===== config.mk =====
export PLATFORM = asap7
export DESIGN_NAME = cake_scheduler
export DESIGN_NICKNAME = d
export VERILOG_FILES = /design/src/rtl/cake_scheduler.sv
export SDC_FILE = /design/constraint.sdc
export NUM_CORES = 1
export LEC_CHECK = 0
export BUFFER_PORTS_ARGS = -buffer_cell BUFx2_ASAP7_75t_R
export CAP_MARGIN = 20
export CORE_MARGIN = 1.2
export CORE_UTILIZATION = 43
export CORNER = WC
export DETAILED_ROUTE_END_ITERATION = 16
export PLACE_DENSITY = 0.82
export SLEW_MARGIN = 20
export SYNTH_ARGS = -nofsm -noshare
export SYNTH_HDL_FRONTEND = slang
export SYNTH_SLANG_ARGS = --single-unit

===== constraint.sdc =====
# times in ps, capacitances in fF
create_clock -name clk -period 390 [get_ports clk]
set_input_delay 58.5 -clock clk [delete_from_list [all_inputs] [get_ports clk]]
set_output_delay 58.5 -clock clk [all_outputs]
set_load 1 [all_outputs]

===== src/rtl/cake_scheduler.sv =====
// Time-multiplexes N_CAKES renderers onto one VGA plot port, with a periodic shift round.
// Optional macro CAKE_SCHED_TIMEOUT_EN adds a per-cake wait timeout that skips a stuck renderer.
module cake_scheduler #(
  parameter int N_CAKES   = 4,
  parameter int SHIFT_DIV = 4,
  parameter int TIMEOUT   = 255
) (
  input  logic                   clk,
  input  logic                   resetn,
  input  logic                   enable,
  input  logic                   frame_tick,
  input  logic [N_CAKES-1:0]     done_in,
  input  logic [8*N_CAKES-1:0]   x_in,
  input  logic [7*N_CAKES-1:0]   y_in,
  input  logic [3*N_CAKES-1:0]   colour_in,
  output logic [N_CAKES-1:0]     go_cake,
  output logic [N_CAKES-1:0]     go_shift,
  output logic [7:0]             x_out,
  output logic [6:0]             y_out,
  output logic [2:0]             colour_out,
  output logic                   plot,
  output logic                   busy,
  output logic                   frame_done,
  output logic                   overrun,
  output logic                   timeout_err
);

  localparam int IW = (N_CAKES > 1) ? $clog2(N_CAKES) : 1;
  localparam logic [N_CAKES-1:0] ONE_HOT0 = N_CAKES'(1);
  localparam logic [IW-1:0]      IDX_ONE  = IW'(1);
  localparam logic [IW-1:0]      IDX_LAST = IW'(N_CAKES - 1);
  localparam logic [3:0]         CNT_LAST = 4'(SHIFT_DIV - 1);

  // State is left as a plain named register so checkers can bind to it.
  typedef enum logic [2:0] {S_IDLE, S_GO, S_WAIT, S_NEXT, S_SHIFT} state_t;
  state_t        state;
  logic [IW-1:0] index;
  logic [IW-1:0] next_index;
  logic [3:0]    frame_cnt;
  logic          last;
  logic          done_sel;
  logic [7:0]    x_sel;
  logic [6:0]    y_sel;
  logic [2:0]    colour_sel;

  always_comb begin
    done_sel   = 1'b0;
    x_sel      = '0;
    y_sel      = '0;
    colour_sel = '0;
    for (int i = 0; i < N_CAKES; i++) begin
      if (index == IW'(i)) begin
        done_sel   = done_in[i];
        x_sel      = x_in[8*i +: 8];
        y_sel      = y_in[7*i +: 7];
        colour_sel = colour_in[3*i +: 3];
      end
    end
  end

  assign next_index = index + IDX_ONE;
  assign last       = (index == IDX_LAST);
  assign busy       = (state != S_IDLE);
  // Pixel data is only passed through while the selected renderer is drawing.
  assign x_out      = (state == S_WAIT) ? x_sel      : '0;
  assign y_out      = (state == S_WAIT) ? y_sel      : '0;
  assign colour_out = (state == S_WAIT) ? colour_sel : '0;

`ifdef CAKE_SCHED_TIMEOUT_EN
  logic [7:0] wait_cnt;
  logic       timeout_err_q;
  assign timeout_err = timeout_err_q;
`else
  logic [7:0] timeout_unused;
  assign timeout_unused = 8'(TIMEOUT);
  assign timeout_err    = 1'b0;
`endif

  always_ff @(posedge clk or negedge resetn) begin
    if (!resetn) begin
      state      <= S_IDLE;
      index      <= '0;
      frame_cnt  <= '0;
      go_cake    <= '0;
      go_shift   <= '0;
      plot       <= 1'b0;
      frame_done <= 1'b0;
      overrun    <= 1'b0;
`ifdef CAKE_SCHED_TIMEOUT_EN
      wait_cnt      <= '0;
      timeout_err_q <= 1'b0;
`endif
    end else begin
      go_cake    <= '0;
      go_shift   <= '0;
      frame_done <= 1'b0;
      if (frame_tick && state != S_IDLE) overrun <= 1'b1;
      case (state)
        S_IDLE: begin
          if (frame_tick && enable) begin
            state   <= S_GO;
            index   <= '0;
            go_cake <= ONE_HOT0;
          end
        end
        S_GO: begin
          state <= S_WAIT;
          plot  <= 1'b1;
`ifdef CAKE_SCHED_TIMEOUT_EN
          wait_cnt <= '0;
`endif
        end
        S_WAIT: begin
`ifdef CAKE_SCHED_TIMEOUT_EN
          if (done_sel || wait_cnt == 8'(TIMEOUT)) begin
            if (!done_sel) timeout_err_q <= 1'b1;
            state      <= S_NEXT;
            plot       <= 1'b0;
            frame_done <= last;
          end else begin
            wait_cnt <= wait_cnt + 8'd1;
          end
`else
          if (done_sel) begin
            state      <= S_NEXT;
            plot       <= 1'b0;
            frame_done <= last;
          end
`endif
        end
        S_NEXT: begin
          if (!last) begin
            index   <= next_index;
            state   <= S_GO;
            go_cake <= ONE_HOT0 << next_index;
          end else if (frame_cnt == CNT_LAST) begin
            frame_cnt <= '0;
            index     <= '0;
            state     <= S_SHIFT;
            go_shift  <= ONE_HOT0;
          end else begin
            frame_cnt <= frame_cnt + 4'd1;
            index     <= '0;
            state     <= S_IDLE;
          end
        end
        S_SHIFT: begin
          if (last) begin
            state <= S_IDLE;
            index <= '0;
          end else begin
            index    <= next_index;
            go_shift <= ONE_HOT0 << next_index;
          end
        end
        default: begin
          state <= S_IDLE;
          index <= '0;
          plot  <= 1'b0;
        end
      endcase
    end
  end

endmodule


==> flow_metrics.py, run 1 <==
metrics = {
    "outcome": {
        "status": "finished, violations left",
        "failed_checks": "negative setup slack",
    },
    "timing": {
        "fin_tns_setup_ps": -1932,
        "rsz0062_at_grt": "true",
        "period_share": 1.28,
        "relSlewSlack": 0.586,
        "fin_crit_ps": 498,
        "slew_viol_final": 0,
        "setup_viol": 21,
        "fmax_ghz": 2.01,
        "setup_slack_ps": -108,
        "fin_worst_skew_ps": 6.59,
        "hold_violations": 0,
        "worst_slew_pin_slew_ps": 132,
        "holdWs_ps": 3.50,
    },
    "place": {
        "dp_hpwl_um": 550,
        "place_area_um2": 35.7,
        "port_buffers": 109,
        "routabilityCongestion": 0.527,
    },
    "clock_network": {
        "numClockSinks": 20,
        "cts_buffers": 3,
        "clock_latency_ps": 70,
        "cts_root_buffer": "BUFx2",
        "clockBufferDepth": 2,
        "cts_tree": "built",
        "htreeDepth": 1,
        "clkTransAtPathRegs_ps": 57,
    },
    "synth": {
        "synth_common_cells": "AO21x1 (41), AND2x2 (40), BUFx2 (34), OA211x2 (22)",
        "synth_cell_types": 24,
        "synth_flop_cell": "DFFASRHQNx1",
        "ys_ff_latch": 20,
        "synthMostInstantiatedCell": "AO21x1",
        "avgSynthCellArea_um2": 0.110,
        "yosysSeqAreaShare": 0.287,
        "synth.yosys.warnings": 1,
        "synthCells": 239,
        "syn_area_um2": 26.4,
        "synth_area_leaders": "DFFASRHQNx1 (29%), AO21x1 (14%), AND2x2 (13%)",
        "synth_top_area_frac": 0.287,
        "synth_area_leader_cell": "DFFASRHQNx1",
        "synthArstFlopShare": 1.00,
    },
    "route": {
        "wl_m2_um": 199,
        "drtAntennaViolNets": 0,
        "dr_wl_m3_um": 299,
        "drtIter0Drc": 64,
        "wl_per_cell_um": 1.59,
        "dr_total_vias": 2507,
        "drc": 0,
        "viasPerCell": 6.01,
        "dr.pass1.iters": 4,
        "drt-total-wl_um": 665,
        "m4RoutedLength_um": 95,
    },
    "setup_path": {
        "cp.buffers_inverters": 3,
        "crit_path_end_kind": "output port",
        "r2r_setup_slack_ps": -17,
        "arrival_ps": 440,
        "path_cells": "BUFx6f > BUFx12f > AND2x2 > AO21x1 > OR2x2 > OA211x2 > BUFx3",
        "crit_fanout": 9,
        "startpoint_type": "flip-flop",
        "cp_top_family": "flip-flops",
        "required_ps": 332,
        "critical_path.max_stage_delay_ps": 110,
        "critPathKind": "reg -> out",
        "crit_path_top_delay_cell": "DFFASRHQNx1",
    },
    "cells_and_area": {
        "syn_to_final_growth_pct": 44.4,
        "final_layout_size_suffix_gt1_frac": 0.634,
        "fin_nets": 442,
        "fin_area_um2": 38.1,
        "antenna_cells": 0,
    },
    "pwr": {
        "irDropWorstVdd_mv": 2.69,
        "internal_power_mw": 0.229,
        "power_density_mw_per_mm2": 9590,
        "pwr-share-clk": 0.061,
        "finalPower_mw": 0.365,
        "swShare": 0.372,
        "combPwrFrac": 0.777,
        "netSwitchingPower_mw": 0.136,
        "p_leak_nw": 469,
        "seq_power_share": 0.161,
    },
    "global_route": {
        "grt_max_degree": 31,
        "track_usage": 0.0750,
        "grt_pass1_vias": 2394,
        "grt_pass1_wl_um": 1010,
        "gr-total-overflow": 0,
    },
    "floorplan": {
        "dieArea_um2": 105,
        "design.core.area_um2": 58.8,
        "initial_core_util": 0.449,
        "ioPinCount": 111,
        "die_x_um": 10.2,
        "fp.dieH_um": 10.2,
        "core.rowCount": 28,
    },
    "job": {
        "max_cap_viol_count": 0,
    },
    "hold_path": {
        "hold_class": "in -> reg",
    },
}
[worst paths after layout]
| kind | start | to | cells after the start |
|---|---|---|---|
| setup / recovery | index[1] | x_out[3] | 7 |
| min in group asynchronous | resetn | state[0] | 2 |
| max in group asynchronous | resetn | index[0] | 2 |
| hold reg to reg | frame_cnt[2] | frame_cnt[2] | 1 |
| setup reg to reg | index[1] | frame_cnt[3] | 5 |
| hold / removal | done_in[3] | frame_done | 2 |
[through the flow]
step                utilization  instances  setup WS, ps
global route              0.648        417          -119
finish                    0.648        417          -108
CTS                       0.630        415          -107
floorplan                     -        258        -0.275
global placement          0.608        404         -17.4
detailed placement        0.608        404         -19.9
[layout by cell type, fill, tap and decap left out, types with 11 or more instances in the layout]
cell         synthesis  routed
AND2x2              40      31
AND3x1              11      11
BUFx3                4      23
OA211x2             22      22
AO21x1              41      41
BUFx2               34     110
TIEHIx1              1      20
OR2x2               19      19
DFFASRHQNx1         20      20
INVx1               20      20
[registers in the layout, summed over array words and instances (netlist names)]
name,cells
index,2
overrun,1
go_cake,4
plot,1
frame_done,1
go_shift,4
state,3
frame_cnt,4
[timing repair]
item / CTS / global route
gates resized for setup: 15 / 25
setup endpoints to repair: 22 / 23
setup buffers: 6 / 2
hold endpoints to repair: 20 / 0
hold buffers: 1 / 0
pin swaps: 9 / 14
[layer usage]
layer  vias to the layer above  part of all wire  GRT usage
M3                         175              0.45      0.141
M7                           -                 0          0
M5                           0              0.11     0.0496
M2                        1268              0.30      0.132
M4                          66              0.14     0.0490
M1                         998                 -          -
M6                           0                 0          0
[power groups by stage]
stage	clock, mW	sequential, mW	combinational, mW
floorplan	0	0.0579	0.215
global placement	0	0.0609	0.245
detailed placement	0	0.0615	0.248
CTS	0.0223	0.0592	0.266
global route	0.0236	0.0599	0.297
finish	0.0224	0.0590	0.284
[layout make-up]
class                   instances  area, um2
clock inverters                 1     0.0729
fillers                       353       20.7
flip-flops and latches         20       7.58
clock buffers                   3      0.219
well taps                      56       1.63
multi-input cells             157       15.4
repair buffers                138       11.3
tie cells                      21      0.919
inverters                      21      0.962
[cells by family (layout without fill, tap and decap cells)]
group,Yosys count,count (layout),synth area share
flops,20,20,0.287
compound gates,71,71,0.268
xor+xnor,2,2,0.0122
other cells,2,21,0.00332
buf+inv,60,163,0.148
simple gates,84,84,0.281
No activity file was read; power rests on OpenSTA's default activity.
==> inputs of run 2 (changes only) <==
SKIP_LAST_GASP = 1   (was unset)
==> flow_metrics.py, run 2 (same netlist as run 1, synthesis figures left out) <==
metrics = {
    "pwr": {
        "irDropWorstVdd_mv": 2.66,
        "power_density_mw_per_mm2": 9480,
        "p_leak_nw": 454,
    },
    "cells_and_area": {
        "fin_nets": 442,
        "final_layout_size_suffix_gt1_frac": 0.634,
        "multi_input_area_um2": 15.3,
        "seq_area_um2": 7.58,
        "fin_util": 0.642,
        "final_cell_mix": "BUFx2 (122), AO21x1 (41), AND2x2 (33)",
        "reg_top3": "frame_cnt x4, go_cake x4, go_shift x4",
        "final_common_cell": "BUFx2",
        "antenna_cells": 0,
        "syn_to_final_growth_pct": 43.1,
        "fillers": 355,
    },
    "global_route": {
        "grt_max_degree": 31,
        "grt_pass1_vias": 2395,
        "gr-total-overflow": 0,
        "grt_pass1_wl_um": 1000,
        "track_usage": 0.0748,
    },
    "route": {
        "viasPerCell": 5.90,
        "drtIter0Drc": 72,
        "dr.pass1.iters": 4,
        "drtAntennaViolNets": 0,
        "drt-total-wl_um": 656,
        "dr_total_vias": 2462,
        "wl_per_cell_um": 1.57,
        "drc": 0,
    },
    "clock_network": {
        "numClockSinks": 20,
        "cts_tree": "built",
        "cts_buffers": 3,
        "cts_root_buffer": "BUFx2",
        "clkTransAtPathRegs_ps": 56,
        "htreeDepth": 1,
        "clockBufferDepth": 2,
        "clock_latency_ps": 70,
    },
    "setup_path": {
        "crit_path_end_kind": "output port",
        "required_ps": 332,
        "crit_fanout": 9,
        "critPathKind": "reg -> out",
        "arrival_ps": 441,
        "startpoint_type": "flip-flop",
    },
    "floorplan": {
        "design.core.area_um2": 58.8,
        "core.rowCount": 28,
        "dieArea_um2": 105,
        "die_x_um": 10.2,
        "fp.dieH_um": 10.2,
        "ioPinCount": 111,
        "initial_core_util": 0.449,
    },
    "timing": {
        "fmax_ghz": 2.00,
        "rsz0062_at_grt": "true",
        "slew_viol_final": 0,
        "fin_crit_ps": 499,
        "fin_worst_skew_ps": 6.64,
        "setup_viol": 21,
        "hold_violations": 0,
        "setup_slack_ps": -109,
        "period_share": 1.28,
        "worst_slew_pin_slew_ps": 129,
        "relSlewSlack": 0.596,
        "holdWs_ps": 4.63,
    },
    "place": {
        "port_buffers": 109,
        "dp_hpwl_um": 550,
        "routabilityCongestion": 0.527,
    },
    "outcome": {
        "status": "finished, violations left",
        "failed_checks": "negative setup slack",
    },
    "hold_path": {
        "hold_class": "in -> reg",
    },
    "job": {
        "max_cap_viol_count": 0,
    },
}
run 2: worst paths after layout:
kind | start | end | slack (ps) | cells past startpoint
setup / recovery | index[1] | y_out[3] | -109 | 7
hold / removal | done_in[3] | frame_done | 5 | 2
setup reg to reg | index[1] | frame_cnt[3] | -16 | 5
hold reg to reg | frame_cnt[2] | frame_cnt[2] | 95 | 1
max in group asynchronous | resetn | index[0] | 334 | 2
min in group asynchronous | resetn | state[0] | 18 | 2
run 2: power by group:
group	internal [mW]	leakage [nW]	switching [mW]
logic	0.166	409	0.111
clock network	0.00712	3.89	0.0151
registers	0.0503	41.3	0.00869
run 2: layout make-up:
| type | count | area share |
|---|---|---|
| inverter | 21 | 0.0255 |
| sequential | 20 | 0.201 |
| clock inverter | 1 | 0.00193 |
| multi-input combinational | 157 | 0.404 |
| tie | 21 | 0.0243 |
| tap | 56 | 0.0433 |
| clock buffer | 3 | 0.00579 |
| timing repair buffer | 138 | 0.294 |
run 2: worst max-delay path, stage by stage, from the launching register on:
cell,delay [ps]
DFFASRHQNx1,110
BUFx6f,46
BUFx12f,31
AND2x2,30
AO21x1,32
OR2x2,34
OA211x2,52
BUFx2,33
run 2: what timing repair did:
item	in CTS	in global routing
pin swaps	9	14
setup buffers	6	2
endpoints found under the hold margin	20	0
hold buffers	1	0
endpoints found under the setup margin	22	23
resized for setup	12	12
run 2: metal layers:
metal / wire length, um / track usage
M6: 0 / 0
M7: 0 / 0
M5: 69 / 0.0496
M3: 294 / 0.140
M4: 92 / 0.0490
M2: 199 / 0.132
run 2: stage by stage:
stage	worst slack [ps]	area (um2)	TNS (ps)	power [mW]	std cells
after detailed placement	-19.9	35.7	-347	0.309	404
after global placement	-17.4	35.7	-294	0.306	404
after floorplan	-0.275	27.6	-0.550	0.273	258
after CTS	-107	36.9	-1896	0.345	415
final	-109	37.7	-1938	0.358	417
after global routing	-119	37.7	-2163	0.373	417
==> inputs of run 3 (changes only) <==
CORE_UTILIZATION = 51   (was 43)
CTS_CLUSTER_SIZE = 25   (was unset)
PLACE_DENSITY = 0.91   (was 0.82)
clock period = 640 ps   (was 390 ps; I/O delays follow)
==> flow_metrics.py, run 3 (same netlist as run 1, synthesis figures left out) <==
metrics = {
    "setup_path": {
        "cp.buffers_inverters": 2,
        "crit_path_top_delay_cell": "DFFASRHQNx1",
        "arrival_ps": 489,
        "reg2reg_to": "plot",
        "r2r_setup_slack_ps": 141,
        "critical_path.max_stage_delay_ps": 137,
        "r2r_cells": 4,
        "critPathKind": "reg -> out",
        "required_ps": 544,
        "startpoint_type": "flip-flop",
        "crit_path_end_kind": "output port",
        "cp_top_family": "flip-flops",
        "path_cells": "INVx2 > AO21x1 > OR2x2 > OA211x2 > BUFx2",
        "r2r_start": "index[0]",
        "crit_fanout": 39,
    },
    "timing": {
        "slew_viol_final": 0,
        "relSlewSlack": 0.321,
        "setup_viol": 0,
        "hold_violations": 0,
        "rsz0062_at_grt": "false",
        "fin_crit_ps": 585,
        "worst_slew_pin_slew_ps": 217,
        "period_share": 0.913,
        "fin_tns_setup_ps": 0,
        "fin_worst_skew_ps": 8.25,
        "fmax_ghz": 1.71,
        "holdWs_ps": 30.2,
    },
    "route": {
        "dr.pass1.iters": 4,
        "drt-total-wl_um": 619,
        "drtAntennaViolNets": 0,
        "drc": 0,
        "dr_total_vias": 2336,
        "viasPerCell": 6.05,
        "drtIter0Drc": 95,
        "wl_per_cell_um": 1.60,
    },
    "clock_network": {
        "numClockSinks": 20,
        "cts-hold-fix-buffers": 0,
        "cts_tree": "built",
        "cts_buffers": 3,
        "postCtsSetupBuffers": 0,
        "cts_root_buffer": "BUFx2",
        "clock_latency_ps": 70,
        "clkTransAtPathRegs_ps": 57,
        "htreeDepth": 1,
        "cts_resized": 0,
        "clockBufferDepth": 2,
    },
    "floorplan": {
        "fp.dieH_um": 9.59,
        "core.rowCount": 26,
        "die_x_um": 9.59,
        "design.core.area_um2": 50.0,
        "dieArea_um2": 92.0,
        "ioPinCount": 111,
        "initial_core_util": 0.527,
    },
    "pwr": {
        "p_leak_nw": 383,
        "finalPower_mw": 0.185,
        "irDropWorstVdd_mv": 1.51,
        "power_density_mw_per_mm2": 5400,
    },
    "cells_and_area": {
        "multi_input_area_um2": 14.8,
        "reg_top3": "frame_cnt x4, go_cake x4, go_shift x4",
        "fillers": 288,
        "layout.cells.non_filler": 386,
        "syn_to_final_growth_pct": 29.7,
        "final_common_cell": "BUFx2",
        "fin_nets": 415,
        "antenna_cells": 0,
        "fin_util": 0.684,
        "final_cell_mix": "BUFx2 (113), AO21x1 (41), AND2x2 (40)",
        "seq_area_um2": 7.58,
        "final_layout_size_suffix_gt1_frac": 0.602,
    },
    "hold_path": {
        "hold_class": "in -> async",
    },
    "global_route": {
        "grt_max_degree": 44,
        "grt_pass1_wl_um": 982,
        "gr-total-overflow": 0,
        "track_usage": 0.0826,
        "grt_pass1_vias": 2310,
    },
    "place": {
        "dp_hpwl_um": 509,
        "numPlacedInstances": 382,
        "port_buffers": 109,
        "routabilityCongestion": 0.530,
    },
    "outcome": {
        "status": "finished, final reports clean",
    },
    "job": {
        "max_cap_viol_count": 0,
    },
}
## run 3: cell count changes in the layout (fill, tap and decap cells not counted), sizes merged
cell,before,now
BUF,141,114
## run 3: routing by layer
layer,global-route usage,routed length [um],vias up,part of all wire
M7,0,0,-,0
M6,0,0,0,0
M5,0.0590,75,0,0.12
M4,0.0467,92,67,0.15
M3,0.160,274,177,0.44
M2,0.144,176,1148,0.28
M1,-,-,944,-
## run 3: area by class of cell
| class | instances | area share |
|---|---|---|
| Multi-Input combinational cell | 157 | 0.433 |
| Timing Repair Buffer | 111 | 0.239 |
| Sequential cell | 20 | 0.222 |
| Tap cell | 52 | 0.0443 |
| Inverter | 21 | 0.0273 |
| Tie cell | 21 | 0.0269 |
| Clock buffer | 3 | 0.00639 |
| Clock inverter | 1 | 0.00213 |
## run 3: power breakdown
part / switching, mW / internal [mW]
Combinational: 0.0553 / 0.0758
Clock: 0.00906 / 0.00433
Sequential: 0.00903 / 0.0307
## run 3: per-stage QoR
stage | setup slack, ps | area, um2
floorplan | 199 | 27.2
CTS | 56.7 | 34.2
global placement | 151 | 33.9
detailed placement | 143 | 33.9
global route | 37.8 | 34.2
finish | 55.4 | 34.2
## run 3: how the worst max path moves through the flow
stage / start / endpoint / slack, ps / depth (start not counted)
after CTS: index[1] / colour_out[2] / 57 / 5
final: index[1] / colour_out[0] / 55 / 5
after floorplan: index[1] / y_out[0] / 199 / 7
after detailed placement: index[1] / colour_out[2] / 143 / 5
after global placement: index[1] / colour_out[2] / 151 / 5
after global routing: index[1] / y_out[2] / 38 / 5
